`config.mk`:
```
export PLATFORM = asap7
export DESIGN_NAME = display_capture
export DESIGN_NICKNAME = d
export VERILOG_FILES = /design/src/rtl/display_capture_pkg.sv /design/src/rtl/display_capture_seg7_decode.sv /design/src/rtl/display_capture.sv
export SDC_FILE = /design/constraint.sdc
export NUM_CORES = 1
export LEC_CHECK = 0
export BUFFER_PORTS_ARGS = -buffer_cell BUFx2_ASAP7_75t_R
export CORE_ASPECT_RATIO = 1.2
export CORE_UTILIZATION = 40
export CORNER = TC
export CTS_CLUSTER_DIAMETER = 8
export DETAILED_ROUTE_END_ITERATION = 10
export GPL_TIMING_DRIVEN = 0
export SLEW_MARGIN = 20
export SYNTH_ARGS = -nofsm -noshare
export SYNTH_HDL_FRONTEND = slang
export SYNTH_SLANG_ARGS = --single-unit
export TNS_END_PERCENT = 20
```
`constraint.sdc`:
```
# times in ps, capacitances in fF
create_clock -name clk -period 600 [get_ports clk]
set_clock_uncertainty 5 [all_clocks]
set_input_delay 30 -clock clk [delete_from_list [all_inputs] [get_ports clk]]
set_output_delay 30 -clock clk [all_outputs]
set_load 2 [all_outputs]
```
`src/rtl/display_capture_pkg.sv`:
```
// display_capture_pkg
//   Shared definitions for the 7-segment display path: active-low segment
//   patterns (g..a, dp excluded), the capture FSM state encoding, the debug
//   struct exported by display_capture, and small anode helpers.
//   The same pattern constants are used by the display driver.
package display_capture_pkg;

   typedef enum logic {
      ST_WAIT = 1'b0,
      ST_HOLD = 1'b1
   } cap_state_t;

   // Observable internals: FSM state and captured-digit mask.
   typedef struct packed {
      cap_state_t state;
      logic [3:0] mask;
   } cap_dbg_t;

   localparam logic [3:0] AN_BLANK = 4'b1111;

   // Active-low segment patterns, bit 6 = g ... bit 0 = a.
   localparam logic [6:0] SEG_0 = 7'b1000000;
   localparam logic [6:0] SEG_1 = 7'b1111001;
   localparam logic [6:0] SEG_2 = 7'b0100100;
   localparam logic [6:0] SEG_3 = 7'b0110000;
   localparam logic [6:0] SEG_4 = 7'b0011001;
   localparam logic [6:0] SEG_5 = 7'b0010010;
   localparam logic [6:0] SEG_6 = 7'b0000010;
   localparam logic [6:0] SEG_7 = 7'b1111000;
   localparam logic [6:0] SEG_8 = 7'b0000000;
   localparam logic [6:0] SEG_9 = 7'b0010000;
   localparam logic [6:0] SEG_A = 7'b0001000;
   localparam logic [6:0] SEG_B = 7'b0000011;
   localparam logic [6:0] SEG_C = 7'b1000110;
   localparam logic [6:0] SEG_D = 7'b0100001;
   localparam logic [6:0] SEG_E = 7'b0000110;
   localparam logic [6:0] SEG_F = 7'b0001110;

   // True when exactly one (active-low) anode is driven.
   function automatic logic one_cold(input logic [3:0] a);
      logic r;
      r = (a == 4'b1110) || (a == 4'b1101) || (a == 4'b1011) || (a == 4'b0111);
      return r;
   endfunction

   // Position of the single active anode; only meaningful when one_cold(a).
   function automatic logic [1:0] anode_index(input logic [3:0] a);
      logic [1:0] r;
      case (a)
         4'b1101: r = 2'd1;
         4'b1011: r = 2'd2;
         4'b0111: r = 2'd3;
         default: r = 2'd0;
      endcase
      return r;
   endfunction

endpackage

```
`src/rtl/display_capture_seg7_decode.sv`:
```
// seg7_decode
//   Combinational 7-segment to hex decoder.
//   pattern : active-low segments g..a (dp not included)
//   nibble  : decoded hex digit (0 when not ok)
//   ok      : pattern is one of the sixteen hex glyphs
module seg7_decode
   import display_capture_pkg::*;
(
   input  logic [6:0] pattern,
   output logic [3:0] nibble,
   output logic       ok
);

   always_comb begin
      nibble = 4'h0;
      ok     = 1'b1;
      case (pattern)
         SEG_0:   nibble = 4'h0;
         SEG_1:   nibble = 4'h1;
         SEG_2:   nibble = 4'h2;
         SEG_3:   nibble = 4'h3;
         SEG_4:   nibble = 4'h4;
         SEG_5:   nibble = 4'h5;
         SEG_6:   nibble = 4'h6;
         SEG_7:   nibble = 4'h7;
         SEG_8:   nibble = 4'h8;
         SEG_9:   nibble = 4'h9;
         SEG_A:   nibble = 4'hA;
         SEG_B:   nibble = 4'hB;
         SEG_C:   nibble = 4'hC;
         SEG_D:   nibble = 4'hD;
         SEG_E:   nibble = 4'hE;
         SEG_F:   nibble = 4'hF;
         default: ok     = 1'b0;
      endcase
   end

endmodule

```
`src/rtl/display_capture.sv`:
```
// display_capture
//   Reconstructs the 16-bit word shown on a multiplexed 4-digit 7-segment
//   display by sniffing its anode/segment lines.
//   clk     : single clock, rising edge
//   rst     : synchronous, active-high reset
//   an      : active-low anodes, an[0] = rightmost digit
//   seg     : active-low segments, seg[0]=a .. seg[6]=g, seg[7]=dp
//   value   : last complete word, digit for an[i] in value[4i+3:4i]
//   valid   : one-cycle pulse when value updates
//   seg_err : one-cycle pulse when a stable digit has an undecodable glyph
//   timeout : one-cycle pulse when a partial frame is discarded
//   dbg     : FSM state and captured-digit mask
//
// Handshake: there is no back-pressure; valid, seg_err and timeout are
// single-cycle strobes and value is stable between valid strobes.
//
// A digit is captured once per settle: the {an,seg} sample must stay
// unchanged for STABLE_CYCLES consecutive edges (sample held for
// STABLE_CYCLES+1 cycles) while exactly one anode is active.
module display_capture
   import display_capture_pkg::*;
#(
   parameter int STABLE_CYCLES  = 16,
   parameter int TIMEOUT_CYCLES = 65535
) (
   input  logic        clk,
   input  logic        rst,
   input  logic [3:0]  an,
   input  logic [7:0]  seg,
   output logic [15:0] value,
   output logic        valid,
   output logic        seg_err,
   output logic        timeout,
   output cap_dbg_t    dbg
);

   localparam int SW = $clog2(STABLE_CYCLES + 1);
   localparam int TW = $clog2(TIMEOUT_CYCLES + 1);
   localparam logic [SW-1:0] STAB_MAX = SW'(STABLE_CYCLES);
   localparam logic [TW-1:0] TMO_MAX  = TW'(TIMEOUT_CYCLES);

   // Input sample and its previous value.
   logic [3:0]    an_r, an_p;
   logic [7:0]    seg_r, seg_p;
   logic [SW-1:0] stab_cnt, stab_next;
   logic          same, cand;

   cap_state_t    state, state_next;
   logic          capture;

   logic [3:0]    nib;
   logic          dec_ok;
   logic [1:0]    idx;
   logic          accept, bad;

   logic [15:0]   shadow, shadow_n;
   logic [3:0]    mask, mask_n;
   logic [TW-1:0] tmo_cnt, tmo_n;
   logic          fire_valid, fire_tmo;

   seg7_decode u_decode (
      .pattern (seg_r[6:0]),
      .nibble  (nib),
      .ok      (dec_ok)
   );

   assign same = (an_r == an_p) && (seg_r == seg_p);
   assign cand = one_cold(an_r);
   assign idx  = anode_index(an_r);

   // Stability counter saturates so a long hold never wraps back through
   // STABLE_CYCLES.
   always_comb begin
      stab_next = '0;
      if (same && cand) begin
         stab_next = (stab_cnt == STAB_MAX) ? stab_cnt : stab_cnt + SW'(1);
      end
   end

   // FSM state register.
   always_ff @(posedge clk) begin
      if (rst) begin
         state <= ST_WAIT;
      end else begin
         state <= state_next;
      end
   end

   // FSM next state; capture fires only on the WAIT->HOLD edge.
   always_comb begin
      state_next = state;
      capture    = 1'b0;
      case (state)
         ST_WAIT: begin
            if (cand && same && (stab_next == STAB_MAX)) begin
               state_next = ST_HOLD;
               capture    = 1'b1;
            end
         end
         ST_HOLD: begin
            if (!same) begin
               state_next = ST_WAIT;
            end
         end
         default: state_next = ST_WAIT;
      endcase
   end

   assign accept = capture && dec_ok;
   assign bad    = capture && !dec_ok;

   // Frame assembly. Completion clears the mask first so a capture on the
   // same edge would start the next frame; a capture beats a timeout.
   always_comb begin
      mask_n     = mask;
      shadow_n   = shadow;
      tmo_n      = tmo_cnt;
      fire_valid = 1'b0;
      fire_tmo   = 1'b0;
      if (mask == 4'b1111) begin
         fire_valid = 1'b1;
         mask_n     = '0;
      end
      if (accept) begin
         shadow_n[{idx, 2'b00} +: 4] = nib;
         mask_n[idx]                 = 1'b1;
         tmo_n                       = '0;
      end else if (tmo_cnt == TMO_MAX) begin
         // Saturate while idle with nothing captured; discard otherwise.
         if (mask_n != '0) begin
            fire_tmo = 1'b1;
            mask_n   = '0;
            tmo_n    = '0;
         end
      end else begin
         tmo_n = tmo_cnt + TW'(1);
      end
   end

   always_ff @(posedge clk) begin
      if (rst) begin
         an_r     <= AN_BLANK;
         seg_r    <= 8'hFF;
         an_p     <= AN_BLANK;
         seg_p    <= 8'hFF;
         stab_cnt <= '0;
         shadow   <= '0;
         mask     <= '0;
         tmo_cnt  <= '0;
         value    <= '0;
         valid    <= 1'b0;
         seg_err  <= 1'b0;
         timeout  <= 1'b0;
      end else begin
         an_r     <= an;
         seg_r    <= seg;
         an_p     <= an_r;
         seg_p    <= seg_r;
         stab_cnt <= stab_next;
         shadow   <= shadow_n;
         mask     <= mask_n;
         tmo_cnt  <= tmo_n;
         valid    <= fire_valid;
         seg_err  <= bad;
         timeout  <= fire_tmo;
         if (fire_valid) begin
            value <= shadow;
         end
      end
   end

   assign dbg.state = state;
   assign dbg.mask  = mask;

endmodule
```
# Word level (Yosys, flattened, before mapping)
# Cells that the tools add are included.
[op_classes] n_addsub=3 magnitude_cmp=2 eq_ne=26 n_shift=2 muxes=20 n_bitwise=3 n_reduce_logical=15
[op_table] cell="4-bit case mux with 15 select lines" n=1
[op_table] cell="16-bit two-way mux" n=2
[op_table] cell="7-bit equality test, second input constant" n=4
[op_table] cell="7-bit by 5-bit equality test with 1-bit output, second input constant" n=3
[op_table] cell="7-bit by 6-bit equality test with 1-bit output, second input constant" n=3
[op_table] cell="16-bit by 1-bit adder with 16-bit output, second input constant" n=1
[op_table] cell="16-bit bitwise mux" n=1
[op_table] cell="16-bit equality test, second input constant" n=1
[op_table] cell="4-bit equality test, second input constant" n=4
[op_table] cell="4-bit two-way mux" n=4
[op_table] cell="16-bit OR reduction" n=1
[op_table] cell="4-bit by 6-bit variable shift with 16-bit output, first input constant" n=1
[op_table] cell="4-bit by 6-bit indexed part select with 16-bit output" n=1
[op_table] cell="7-bit by 2-bit equality test with 1-bit output, second input constant" n=2
[op_table] cell="7-bit by 4-bit equality test with 1-bit output, second input constant" n=2
[op_table] cell="5-bit equality test, second input constant" n=2
[op_table] cell="5-bit two-way mux" n=2
[op_table] cell="8-bit equality test" n=1
[op_table] cell="7-bit by 3-bit equality test with 1-bit output, second input constant" n=1
[op_table] cell="7-bit zero test" n=1
[op_table] cell="1-bit two-way mux" n=7
[op_table] cell="1-bit logical AND" n=6
[op_table] cell="4-bit negation with 6-bit output" n=1
[op_table] cell="2-bit case mux with 3 select lines" n=1
[op_table] cell="15 further kinds" n=18
[word_totals] regBits=85 elab_cells=84

# Depth between registers and ports, before layout
# Gate-level depths: netlist (run 1).
[logic_depth] word_depth=12 ltp_mapped=9

# Modules after synthesis
# From an unflattened synthesis (run 1), not the netlist that was laid out.
[unflattened] hier_cells=472 area_unflattened_um2=63.758
[by_module_without_submodules] mod="display_capture" n_inst=1 cells_each=421 area_each_um2=58.816
[by_module_without_submodules] mod="seg7_decode" n_inst=1 cells_each=51 area_each_um2=4.943

# Least setup slack after synthesis (run 1)
# OpenSTA, ideal clock, no wires.
[synth_timing] path_kind="register to register" from="reg tmo_cnt[0]" to="reg tmo_cnt[9]" t_arrival_ps=317.7 required_ps=574.7 slack_ps=256.9 path_stages_with_launch=8 path_buffers=0 period_less_slack_ps=343.1 cell_sequence="DFFHQNx1 > OR5x1 > OR4x1 > NOR2x1 > OA21x2 > OR3x1 > XOR2x1 > AND3x1"
[synth_via] elab_chain_len=2 elab_cells_between_ends=4
[synth_rtl] item="start: declaration" line_no="display_capture.sv:58" text="logic [TW-1:0] tmo_cnt, tmo_n;"
[synth_rtl] item="start signal: assignment" line_no="display_capture.sv:162" text="tmo_cnt <= tmo_n;"
[synth_rtl] item="16-bit by 1-bit adder with 16-bit output / 16-bit equality test (equally long branches)" line_no="display_capture.sv:136, display_capture.sv:128"
[synth_rtl] item="16-bit two-way mux / 2-bit by 1-bit != test with 1-bit output (equally long branches)"
# Parallel ways exist; a longest one is shown, timed or not.
# A chain may end at the register's enable or synchronous reset.

# Final worst setup path (run 1)
[layout_timing] from="reg seg_r[3]" to="reg tmo_cnt[15]"
[layout_via] elab_chain_len=10 elab_cells_between_ends=28
[layout_rtl] item="start: declaration" line_no="display_capture.sv:44" text="logic [7:0] seg_r, seg_p;"
[layout_rtl] item="start signal: assignment" line_no="display_capture.sv:156" text="seg_r <= seg;"
[layout_rtl] item="8-bit equality test" line_no="display_capture.sv:67" text="assign same = (an_r == an_p) && (seg_r == seg_p);"
[layout_rtl] item="1-bit logical AND" line_no="display_capture.sv:67"
[layout_rtl] item="1-bit logical AND" line_no="display_capture.sv:75, display_capture.sv:95"
[layout_rtl] item="5-bit two-way mux" line_no="display_capture.sv:75" text="if (same && cand) begin"
[layout_rtl] item="5-bit equality test" line_no="display_capture.sv:95" text="if (cand && same && (stab_next == STAB_MAX)) begin"
[layout_rtl] item="1-bit logical AND" line_no="display_capture.sv:95"
[layout_rtl] item="1-bit two-way mux" line_no="display_capture.sv:95"
[layout_rtl] item="1-bit two-way mux" line_no="display_capture.sv:93" text="case (state)"
[layout_rtl] item="1-bit logical AND (*)" line_no="display_capture.sv:109" text="assign accept = capture && dec_ok;"
[layout_rtl] item="2-bit OR reduction (no line) (*)"
# Mark *: on every way between the ends. The rest lies on a longest branch, timed or not.

==> results of run 1 <==
==> layout by cell type (no fill, tap or decap) <==
| master | n |
|---|---|
| AND2x2 | 10 |
| AND3x2 | 1 |
| OR4x1 | 16 |
| OAI21x1 | 10 |
| NOR2x1 | 8 |
| XNOR2x2 | 2 |
| OR3x1 | 10 |
| AND3x1 | 14 |
| BUFx2 | 86 |
| NOR3x1 | 7 |
| AO221x1 | 1 |
| AO32x1 | 1 |
| XOR2x1 | 1 |
| BUFx4 | 9 |
| BUFx24 | 1 |
| DFFHQNx1 | 85 |
| BUFx10 | 4 |
| OR5x1 | 4 |
| INVx1 | 50 |
| XOR2x2 | 19 |
| AOI211x1 | 5 |
| NAND2x1 | 35 |
| AO21x1 | 21 |
| AND5x1 | 4 |
| OA21x2 | 14 |
| OA211x2 | 35 |
| BUFx3 | 5 |
| AND4x1 | 9 |
| OR2x2 | 19 |
==> tightest hold or removal path, stage by stage <==
cell   delay, ps
BUFx2         15
BUFx2         17
BUFx2         17
OR2x2         21
==> final cells by class <==
type                    instances  area (sq um)  share of cell area (%)
plain buffers                  28          2.11                    3.26
well taps                      94          2.74                    4.22
inverters                      50          2.19                    3.37
flip-flops and latches         85          24.8                    38.2
clock buffers                  16          2.32                    3.57
repair buffers                 61          4.45                    6.85
multi-input cells             246          26.3                    40.5
==> how the worst max path moves through the flow <==
stage / from / to / slack [ps] / cells after the start
2_1_floorplan: tmo_cnt[0] / tmo_cnt[9] / 257 / 7
3_3_place_gp: seg_r[3] / tmo_cnt[15] / 233 / 9
3_5_place_dp: seg_r[3] / tmo_cnt[15] / 231 / 9
4_1_cts: seg_r[6] / tmo_cnt[15] / 231 / 9
5_1_grt: seg_r[3] / tmo_cnt[15] / 216 / 9
6_report: seg_r[3] / tmo_cnt[15] / 231 / 9
==> through the flow <==
step	instance area (sq um)	cells
finish	64.9	580
floorplan	55.4	409
detailed placement	60.8	540
CTS	64.9	580
global route	64.9	580
global placement	60.8	540
==> power groups by stage <==
stage               clock network, mW  logic [mW]  registers [mW]
finish                          0.130      0.0244           0.170
global route                    0.137      0.0256           0.171
CTS                             0.132      0.0244           0.170
detailed placement                  0      0.0218           0.178
global placement                    0      0.0216           0.177
floorplan                           0      0.0183           0.177
==> per-layer routing <==
metal  GRT usage (%)  vias to the layer above  routed length [microns]
M4              2.24                       24                       48
M1                 -                     1531                        -
M5              1.93                        0                       20
M6                 0                        0                        0
M7                 0                        -                        0
M3              13.5                      105                      503
M2              13.3                     1961                      369
==> registers in the layout, summed over array words and instances (netlist names) <==
signal    cells
seg_err       1
state         1
timeout       1
tmo_cnt      16
seg_r         8
shadow       16
valid         1
seg_p         8
an_p          4
value        16
an_r          4
stab_cnt      5
mask          4
==> logic make-up (layout without fill, tap and decap cells) <==
| group | after synthesis | count (layout) | synth area share, % |
|---|---|---|---|
| buffers and inverters | 78 | 155 | 7.77 |
| and+or+nand+nor | 137 | 137 | 23.7 |
| DFF | 85 | 85 | 44.7 |
| xor gates and xnor gates | 22 | 22 | 6.40 |
| AOI/OAI and AO/OA | 87 | 87 | 17.4 |
==> results by group, run 1 <==
Outcome
  • Status: complete, no violations

Clock tree
  • Clock transition at path regs: 24 ps
  • CTS Buf Count: 9
  • TritonCTS Sinks: 85
  • Clock Path Buffers: 2
  • CTS tree: built
  • Post-CTS Resized: 0
  • Worst-Skew Late Latency: 64 ps
  • CTS Root Cell: BUFx4
  • H-Tree Depth: 3
  • Hold buffers post-CTS: 24
  • Post-CTS setup buffers: 0

Cells and area
  • Proportion of layout cells with a drive suffix above 1: 42.2%
  • Final core utilization: 47.8%
  • Layout area overhead: 17.2%
  • Antenna cells: 0
  • Fill cells: 726
  • Nets@finish: 495

Route
  • DR pass1 iterations: 3
  • Via count: 3621
  • Iter 0 DRT Violations: 106
  • Wire per inst: 1.62 microns
  • Antenna-violating nets left: 0
  • WL final: 942 microns
  • Vias/cell: 6.24
  • DRC violations left: 0

Power and ir drop
  • Leak: 61.0 nW
  • Pwr dens: 5000 nW/um^2
  • Tot Pwr: 0.325 mW
  • Combinational share of power: 7.5%
  • Switching Power: 0.0686 mW
  • P_int: 0.256 mW
  • Worst vdd ir: 0.00197 V
  • Sw Share: 21.1%
  • Clock network fraction of design power: 40.0%
  • Sequential Power Share: 52.5%

Worst setup path
  • Crit end category: flop
  • Critical path's slowest cell: DFFHQNx1
  • CP cell instances: BUFx2 -> AND2x2 -> AND3x1 -> OA211x2 -> OR4x1 -> OAI21x1 -> AND2x2 -> BUFx2 -> AND3x2
  • Worst EP required: 647 ps
  • Crit Path Class: flop to flop
  • Delay-heaviest family, CP: simple AND/OR/NAND/NOR gates
  • Reg2Reg Capture Point: tmo_cnt[15]
  • Critical Path Fanout Max: 10
  • Worst-case reg-to-reg path depth: 9
  • Buf/Inv on CP: 2
  • Setup slack, reg-to-reg: 231 ps
  • Crit-path max cell delay: 58 ps
  • CP Launch Type: flop
  • RR Startpoint: seg_r[3]
  • Crit path DAT: 416 ps

Place
  • PortBufs: 37
  • Pre-CTS setup slack: 231 ps
  • Gp weighted congestion: 0.528
  • Final HPWL from detailed placement: 704 microns

Hold path
  • Hold path depth: 4
  • Worst min path class: input port to flop
  • Hold Path Sink: seg_r[4]
  • Hold path start: seg[4]

STA
  • Final setup violating endpoints: 0
  • Slew Limit Fails: 0
  • Slew @ Worst Pin: 60.6 ps
  • Minimum clock period: 369 ps
  • Final-report hold violation count: 0
  • Worst hold slack: 14.7 ps
  • Fin crit share: 61.5%
  • Fmax achieved: 2710 MHz
  • Worst setup margin: 231 ps
  • Relative slew margins: 81.1%
  • RSZ-0062 raised after global routing: false
  • Setup TNS after final layout: 0 ps

Synthesis
  • Syn Area/Cell: 0.135 sq um
  • Largest cells by area after synthesis: DFFHQNx1 (45%), OA211x2 (7.4%), NAND2x1 (5.5%), XOR2x2 (5.5%), INVx1 (3.9%)
  • Syn Std Cell Area: 55.4 sq um
  • Synth Net Count: 423
  • Mapped Cells: 409
  • Sequential share of the synthesized area: 44.7%
  • Synth Flop Type: DFFHQNx1
  • Dominant cell type by area after synthesis: DFFHQNx1
  • Share of the synthesized area in the top cell type: 44.7%
  • FF+latch count, synth: 85
  • Synth cell types: 26
  • Async S/R FF share, synth: 0%
  • Most frequent cell after synthesis: DFFHQNx1
  • List of most frequent post-synthesis cells: DFFHQNx1 (85), INVx1 (50), NAND2x1 (35), OA211x2 (35), BUFx2 (23)
  • Yosys warning count: 1

GRT
  • Largest net degree at the start of global routing: 14
  • Tot GR Track Use: 6.40%
  • Gr ovfl total: 0
  • Number of global-route vias before repair: 3505
  • First-pass GRT wire length: 1600 microns

Floorplanning
  • Row count: 47
  • Die Wd: 12.7 microns
  • IO Pins: 38
  • Core region area: 136 sq um
  • Initial core utilization: 40.8%
  • Die height: 14.9 microns
  • Die ar.: 190 sq um

Flow run
  • Max_cap viols: 0
(Power assumes the default switching activity.)
==> run 2, diff against run 1 <==
==> constraint.sdc (replaced) <==
# times in ps, capacitances in fF
create_clock -name clk -period 310 [get_ports clk]
set_clock_uncertainty 5 [all_clocks]
set_input_delay 15.5 -clock clk [delete_from_list [all_inputs] [get_ports clk]]
set_output_delay 15.5 -clock clk [all_outputs]
set_load 2 [all_outputs]
==> run 2 against run 1 <==
  * The flow now finishes with violations (negative setup slack)
  * Via count increased by 6.8%
  * Global-route usage increased by 0.43 points
  * Design area increased by 7.8%
  * Combinational power increased to 2.5 times the previous value
  * Clock power increased by 79%
  * Critical path depth unchanged
  * First-iteration DRC count decreased by 6.6%
  * Worst hold slack got worse by 6.2 ps
  * Setup slack got worse by 250 ps
  * Largest cell class unchanged
==> results by group, run 2 (synthesis gave the netlist of run 1 again) <==
Power and ir drop
  • Pwr dens: 8920 nW/um^2 (+78%)
  • Combinational share of power: 9.9% (+2.4 points)
  • P_int: 0.486 mW (+90%)
  • Sequential Power Share: 52.8% (+0.3 points)
  • Tot Pwr: 0.624 mW (+92%)
  • Worst vdd ir: 0.00417 V (+110%)
  • Clock network fraction of design power: 37.3% (-2.7 points)
  • Switching Power: 0.138 mW (+100%)
  • Leak: 69.9 nW (+15%)
  • Sw Share: 22.1% (+0.96 points)

STA
  • RSZ-0062 raised after global routing: true
  • Final setup violating endpoints: 36 (+36)
  • Slew Limit Fails: 0 (unchanged)
  • Fmax achieved: 2990 MHz (+11%)
  • Minimum clock period: 334 ps (-35.1 ps)
  • Relative slew margins: 81.4% (+0.36 points)
  • Fin crit share: 108% (+46 points)
  • Slew @ Worst Pin: 59.5 ps (-1.14 ps)
  • Worst setup margin: -23.9 ps (-255 ps)
  • Final-report hold violation count: 0 (unchanged)

Floorplanning
  • Initial core utilization: 40.8% (unchanged)
  • Die Wd: 12.7 microns (unchanged)
  • IO Pins: 38 (unchanged)
  • Row count: 47 (unchanged)
  • Die height: 14.9 microns (unchanged)
  • Die ar.: 190 sq um (unchanged)
  • Core region area: 136 sq um (unchanged)

Clock tree
  • TritonCTS Sinks: 85 (unchanged)
  • CTS tree: built
  • Clock transition at path regs: 25 ps (about the same)
  • CTS Root Cell: BUFx4
  • H-Tree Depth: 3 (unchanged)
  • CTS Buf Count: 9 (unchanged)
  • Worst-Skew Late Latency: 65 ps (about the same)
  • Clock Path Buffers: 2 (unchanged)

GRT
  • Gr ovfl total: 0 (unchanged)
  • Largest net degree at the start of global routing: 14 (unchanged)
  • Number of global-route vias before repair: 3809 (+8.7%)
  • Tot GR Track Use: 6.83% (+0.43 points)
  • First-pass GRT wire length: 1700 microns (+6.4%)

Route
  • Antenna-violating nets left: 0 (unchanged)
  • WL final: 1010 microns (+7.4%)
  • DR pass1 iterations: 3 (unchanged)
  • Wire per inst: 1.62 microns (-0.30%)
  • M2 WL: 385 microns (+4.3%)
  • DRC violations left: 0 (unchanged)
  • Iter 0 DRT Violations: 99 (-6.6%)
  • M3 WL: 544 microns (+8.2%)
  • Vias/cell: 6.19 (-0.84%)
  • Via count: 3869 (+6.8%)
  • DR WL M4: 51 microns (+6.3%)

Cells and area
  • Area of the multi-input gates: 26.9 sq um (+2.4%)
  • Antenna cells: 0 (unchanged)
  • Top flop regs: shadow: 16 flops, tmo_cnt: 16 flops, value: 16 flops
  • Fill cells: 717 (-1.2%)
  • Nets@finish: 540 (+9.1%)
  • Final core utilization: 51.6% (+3.7 points)
  • Commonest non-fill, non-tap cell in the layout: BUFx2
  • Commonest cells after routing, fill and taps aside: BUFx2 (88), DFFHQNx1 (84), INVx1 (47), BUFx3 (36), OA211x2 (35)
  • Layout area overhead: 26.3%
  • Register area: 24.8 sq um (about the same)
  • Proportion of layout cells with a drive suffix above 1: 49.5% (+7.3 points)

Place
  • Final HPWL from detailed placement: 691 microns (-1.7%)
  • Gp weighted congestion: 0.532 (+0.76%)
  • PortBufs: 37 (unchanged)

Outcome
  • Status: complete, but fails checks
  • Failing checks: negative setup slack

Worst setup path
  • Crit path DAT: 381 ps (-34 ps)
  • Critical path's slowest cell: DFFHQNx1
  • Delay-heaviest family, CP: simple AND/OR/NAND/NOR gates
  • CP Launch Type: flop
  • Critical Path Fanout Max: 10 (unchanged)
  • Crit end category: flop
  • Buf/Inv on CP: 2 (unchanged)
  • Worst EP required: 358 ps (-289 ps)
  • Crit Path Class: flop to flop
  • CP cell instances: BUFx6f -> AND2x4 -> AND3x1 -> OA211x2 -> OR4x1 -> OAI21x1 -> AND2x4 -> BUFx6f -> AND3x2
  • Crit-path max cell delay: 60 ps (+3 ps)

Hold path
  • Worst min path class: input port to flop

Flow run
  • Max_cap viols: 0 (unchanged)
[run 2: layout make-up]
| class | count | area share, % |
|---|---|---|
| sequential | 85 | 35.4 |
| clock buffer | 15 | 2.90 |
| clock inverter | 1 | 0.104 |
| tap | 94 | 3.92 |
| buffer | 28 | 4.15 |
| timing repair buffer | 106 | 11.8 |
| multi-input combinational | 246 | 38.5 |
| inverter | 50 | 3.19 |
[run 2: power groups by stage]
stage | combinational [mW] | clock, mW | sequential [mW]
floorplan | 0.0365 | 0 | 0.343
global placement | 0.0431 | 0 | 0.344
detailed placement | 0.0433 | 0 | 0.344
CTS | 0.0592 | 0.236 | 0.329
global route | 0.0644 | 0.248 | 0.330
finish | 0.0618 | 0.233 | 0.329
[run 2: metal layers]
layer	global-route usage, %	up-vias	part of all wire [%]
M2	13.6	2091	38
M6	0	0	0
M7	0	-	0
M1	-	1620	-
M3	14.9	127	54
M4	1.97	31	5.0
M5	2.63	0	3.0
[run 2: path summary, 6_finish.rpt]
| path | slack [ps] | depth (start not counted) | to | start |
|---|---|---|---|---|
| worst max-delay path | -24 | 9 | tmo_cnt[15] | seg_r[3] |
| worst max register to register | -24 | 9 | tmo_cnt[15] | seg_r[3] |
| worst min-delay path | 8 | 4 | timeout | rst |
| worst min register to register | 49 | 1 | seg_p[7] | seg_r[7] |
[run 2: per-stage QoR]
stage	TNS, ps	setup slack (ps)	hold slack [ps]	instance area, sq um	cells
after floorplan	-496	-33.1	20.6	55.7	409
after global placement	-1429	-60.6	36.8	61.1	540
after detailed placement	-1405	-58.1	36.9	61.1	540
after CTS	-549	-21.5	6.84	69.2	617
after global routing	-831	-30.9	7.60	70.0	625
final	-580	-23.9	8.46	70.0	625
[run 2: repair_timing]
item,in CTS,in global routing
hold buffers,36,0
gates resized for setup,29,2
gates cloned,1,0
hold endpoints to repair,12,0
setup endpoints to repair,37,37
setup buffers,24,8
pin swaps,19,7
[run 2: worst min-delay path, cell delays in order]
cell    delay (ps)
BUFx2           15
INVx1           19
AND2x4          27
AND4x1          16
==> run 3, diff against run 2 <==
--- a/config.mk
+++ b/config.mk
@@ -5,6 +5,7 @@
 export SDC_FILE = /design/constraint.sdc
 export NUM_CORES = 1
 export LEC_CHECK = 0
+export ABC_AREA = 1
 export BUFFER_PORTS_ARGS = -buffer_cell BUFx2_ASAP7_75t_R
 export CORE_ASPECT_RATIO = 1.2
 export CORE_UTILIZATION = 40
==> run 3 against run 2 <==
  * The run still ends with negative setup slack unresolved
  * Fmax increased by 4.4%
  * Core utilization decreased by 0.16 points
  * Largest power group unchanged
  * Global-route usage decreased by 0.93 points
  * Setup slack better by 14 ps
  * Sequential share of layout area fell by 2.8 points
  * Total power rose by 0.66%
  * Clock power decreased by 2%
  * Synthesized area is 9.8% higher
  * Flip-flop and latch count stayed put
  * Combinational power is 11% higher
  * Register-to-register slack better by 14 ps
==> results by group, run 3 <==
Floorplanning
  • Die height: 15.5 microns (+4.2%)
  • Core region area: 148 sq um (+9.0%)
  • Row count: 49 (+4.3%)
  • Initial core utilization: 41.1% (+0.31 points)
  • IO Pins: 38 (unchanged)
  • Die Wd: 13.3 microns (+4.0%)
  • Die ar.: 206 sq um (+8.4%)

Route
  • M3 WL: 468 microns (-14%)
  • DR pass1 iterations: 2 (-1)
  • M2 WL: 381 microns (-1.0%)
  • Wire per inst: 1.40 microns (-14%)
  • Vias/cell: 5.55 (-10%)
  • Antenna-violating nets left: 0 (unchanged)
  • WL final: 921 microns (-9.0%)
  • Via count: 3656 (-5.5%)
  • DR WL M4: 43 microns (-16%)
  • Iter 0 DRT Violations: 28 (-72%)
  • DRC violations left: 0 (unchanged)

Worst setup path
  • CP cell instances: BUFx3 -> XNOR2x2 -> NAND3x1 -> NOR2x2 -> NAND3x2 -> NOR3x2 -> BUFx12f -> NAND3x2 -> OAI21x1 -> NOR2x1
  • Critical path's slowest cell: DFFHQNx2
  • Worst EP required: 357 ps (about the same)
  • Crit Path Class: flop to flop
  • Crit end category: flop
  • Critical Path Fanout Max: 7 (-3)
  • Buf/Inv on CP: 2 (unchanged)
  • Crit-path max cell delay: 71 ps (+11 ps)
  • Cell mode on critical path: NAND3x2
  • Delay-heaviest family, CP: simple AND/OR/NAND/NOR gates
  • Crit path DAT: 367 ps (-14 ps)
  • CP Launch Type: flop

Synthesis
  • Share of the synthesized area in the top cell type: 40.7% (-4.0 points)
  • List of most frequent post-synthesis cells: DFFHQNx1 (85), INVx1 (51), NOR2x1 (50), AND2x2 (34)
  • Synth Flop Type: DFFHQNx1
  • Async S/R FF share, synth: 0% (unchanged)
  • Yosys warning count: 1 (unchanged)
  • FF+latch count, synth: 85 (unchanged)
  • Synth Net Count: 454 (+7.3%)
  • Sequential share of the synthesized area: 40.7% (-4.0 points)
  • Syn Area/Cell: 0.138 sq um (+2.1%)
  • Mapped Cells: 440 (+7.6%)
  • Most frequent cell after synthesis: DFFHQNx1
  • Synth cell types: 34 (+31%)
  • Syn Std Cell Area: 60.8 sq um (+9.8%)
  • Largest cells by area after synthesis: DFFHQNx1 (41%), NOR2x1 (7.2%), AOI21x1 (6.3%), AND2x2 (4.9%), NAND2x1 (4.7%)
  • Dominant cell type by area after synthesis: DFFHQNx1

Cells and area
  • Commonest non-fill, non-tap cell in the layout: BUFx2
  • Fill cells: 787 (+9.8%)
  • Final cell count without fillers: 659 (+5.4%)
  • Top flop regs: shadow: 16 flops, tmo_cnt: 16 flops, value: 16 flops
  • Register area: 24.8 sq um (+0.12%)
  • Commonest cells after routing, fill and taps aside: BUFx2 (85), DFFHQNx1 (82), INVx1 (47), NOR2x1 (47), AND2x2 (34)
  • Area of the multi-input gates: 33.4 sq um (+24%)
  • Design Area, Final: 76.0 sq um (+8.6%)
  • Layout area overhead: 25.0%
  • Nets@finish: 570 (+5.6%)
  • Proportion of layout cells with a drive suffix above 1: 44.7% (-4.8 points)
  • Antenna cells: 0 (unchanged)

STA
  • Fin crit share: 103% (-4.5 points)
  • Slew Limit Fails: 0 (unchanged)
  • Final-report hold violation count: 0 (unchanged)
  • RSZ-0062 raised after global routing: true
  • Relative slew margins: 78.7% (-2.7 points)
  • Final setup violating endpoints: 37 (+2.8%)
  • Worst setup margin: -9.95 ps (+13.9 ps)
  • Minimum clock period: 320 ps (-13.9 ps)
  • Fmax achieved: 3130 MHz (+4.4%)
  • Worst hold slack: 11.2 ps (+2.72 ps)
  • Slew @ Worst Pin: 68.1 ps (+8.64 ps)

Place
  • Gp weighted congestion: 0.510 (-4.0%)
  • Final HPWL from detailed placement: 663 microns (-4.1%)
  • Placed cell areas: 66.4 sq um (+8.7%)
  • Placed insts: 575 (+6.5%)
  • PortBufs: 37 (unchanged)

Hold path
  • Worst min path class: input port to flop

Outcome
  • Failing checks: negative setup slack
  • Status: complete, but fails checks

Clock tree
  • Clock Path Buffers: 2 (unchanged)
  • TritonCTS Sinks: 85 (unchanged)
  • Worst-Skew Late Latency: 64 ps (about the same)
  • CTS Buf Count: 9 (unchanged)
  • Clock transition at path regs: 26 ps (about the same)
  • H-Tree Depth: 3 (unchanged)
  • CTS Root Cell: BUFx4
  • CTS tree: built

GRT
  • Gr ovfl total: 0 (unchanged)
  • First-pass GRT wire length: 1600 microns (-5.8%)
  • Number of global-route vias before repair: 3713 (-2.5%)
  • Largest net degree at the start of global routing: 14 (unchanged)
  • Tot GR Track Use: 5.90% (-0.93 points)

Power and ir drop
  • Worst vdd ir: 0.00626 V (+50%)
  • Leak: 71.6 nW (+2.4%)
  • Tot Pwr: 0.628 mW (+0.66%)
  • Pwr dens: 8270 nW/um^2 (-7.4%)

Flow run
  • Max_cap viols: 0 (unchanged)
## run 3: cell types whose count changed after synthesis, moves of 9 or more
cell     previous run  this run
XNOR2x2             2        15
AND3x1             14         5
AOI21x1             0        33
XOR2x2             19         9
NAND3x1             0        15
BUFx2              23        10
OA211x2            35         1
OAI21x1            10        23
OR4x1              16         0
OA21x2             14         3
AND2x2             10        34
NOR2x1              8        50
## run 3: cell type report
cell class / count / share of cell area, %
repair buffers: 101 / 10.9
clock inverters: 1 / 0.0959
flip-flops and latches: 85 / 32.7
plain buffers: 18 / 2.65
inverters: 54 / 3.34
multi-input cells: 287 / 44.0
clock buffers: 15 / 2.61
well taps: 98 / 3.76
## run 3: path summary, 6_finish.rpt
path | startpoint | endpoint | slack (ps) | depth (start not counted)
worst max-delay path | seg_r[6] | shadow[8] | -10 | 10
worst min-delay path | rst | state | 11 | 4
worst max register to register | seg_r[6] | shadow[8] | -10 | 10
worst min register to register | seg_r[7] | seg_p[7] | 44 | 1
## run 3: worst register-to-register path, delay by kind of cell, from the launching register on
kind / cells / stage delay, ps
xor gates and xnor gates: 1 / 36
AOI/OAI and AO/OA: 1 / 15
and+or+nand+nor: 6 / 126
buffers and inverters: 2 / 56
DFF: 1 / 71
## run 3: timing repair
| action | 4_1_cts | 5_1_grt |
|---|---|---|
| endpoints found under the hold margin | 14 | 0 |
| gates cloned | 4 | 0 |
| gates resized for setup | 15 | 6 |
| pin swaps | 15 | 19 |
| setup buffers | 22 | 5 |
| setup endpoints to repair | 37 | 37 |
| hold buffers | 37 | 0 |
## run 3: cells by family (layout without fill, tap and decap cells)
group,Yosys count,after routing,synth area share [%]
flip-flops,85,85,40.7
AO/OA/AOI/OAI,79,79,14.4
buffers and inverters,72,189,7.36
AND/OR/NAND/NOR,178,182,30.6
XOR/XNOR,26,26,6.90
## run 3: report_power, final
part | internal, mW | switching (mW) | leakage, nW
combinational | 0.0345 | 0.0340 | 50.2
sequential | 0.327 | 0.00459 | 18.8
clock | 0.120 | 0.109 | 2.65
total | 0.481 | 0.148 | 71.6
## run 3: through the flow
| stage | util [%] | worst slack [ps] | setup TNS (ps) |
|---|---|---|---|
| after CTS | 50.9 | -9.91 | -271 |
| after global routing | 51.4 | -22.3 | -724 |
| after global placement | 44.9 | -35.7 | -878 |
| after floorplan | - | -12.2 | -146 |
| after detailed placement | 44.9 | -37.8 | -941 |
| final | 51.4 | -9.95 | -278 |
## run 3: per-layer routing
layer	part of all wire, %	track usage, %	vias to the layer above
M7	0	0	-
M5	2.9	2.11	0
M4	4.7	2.13	27
M1	-	-	1602
M6	0	0	0
M2	41	12.5	1954
M3	51	12.0	73
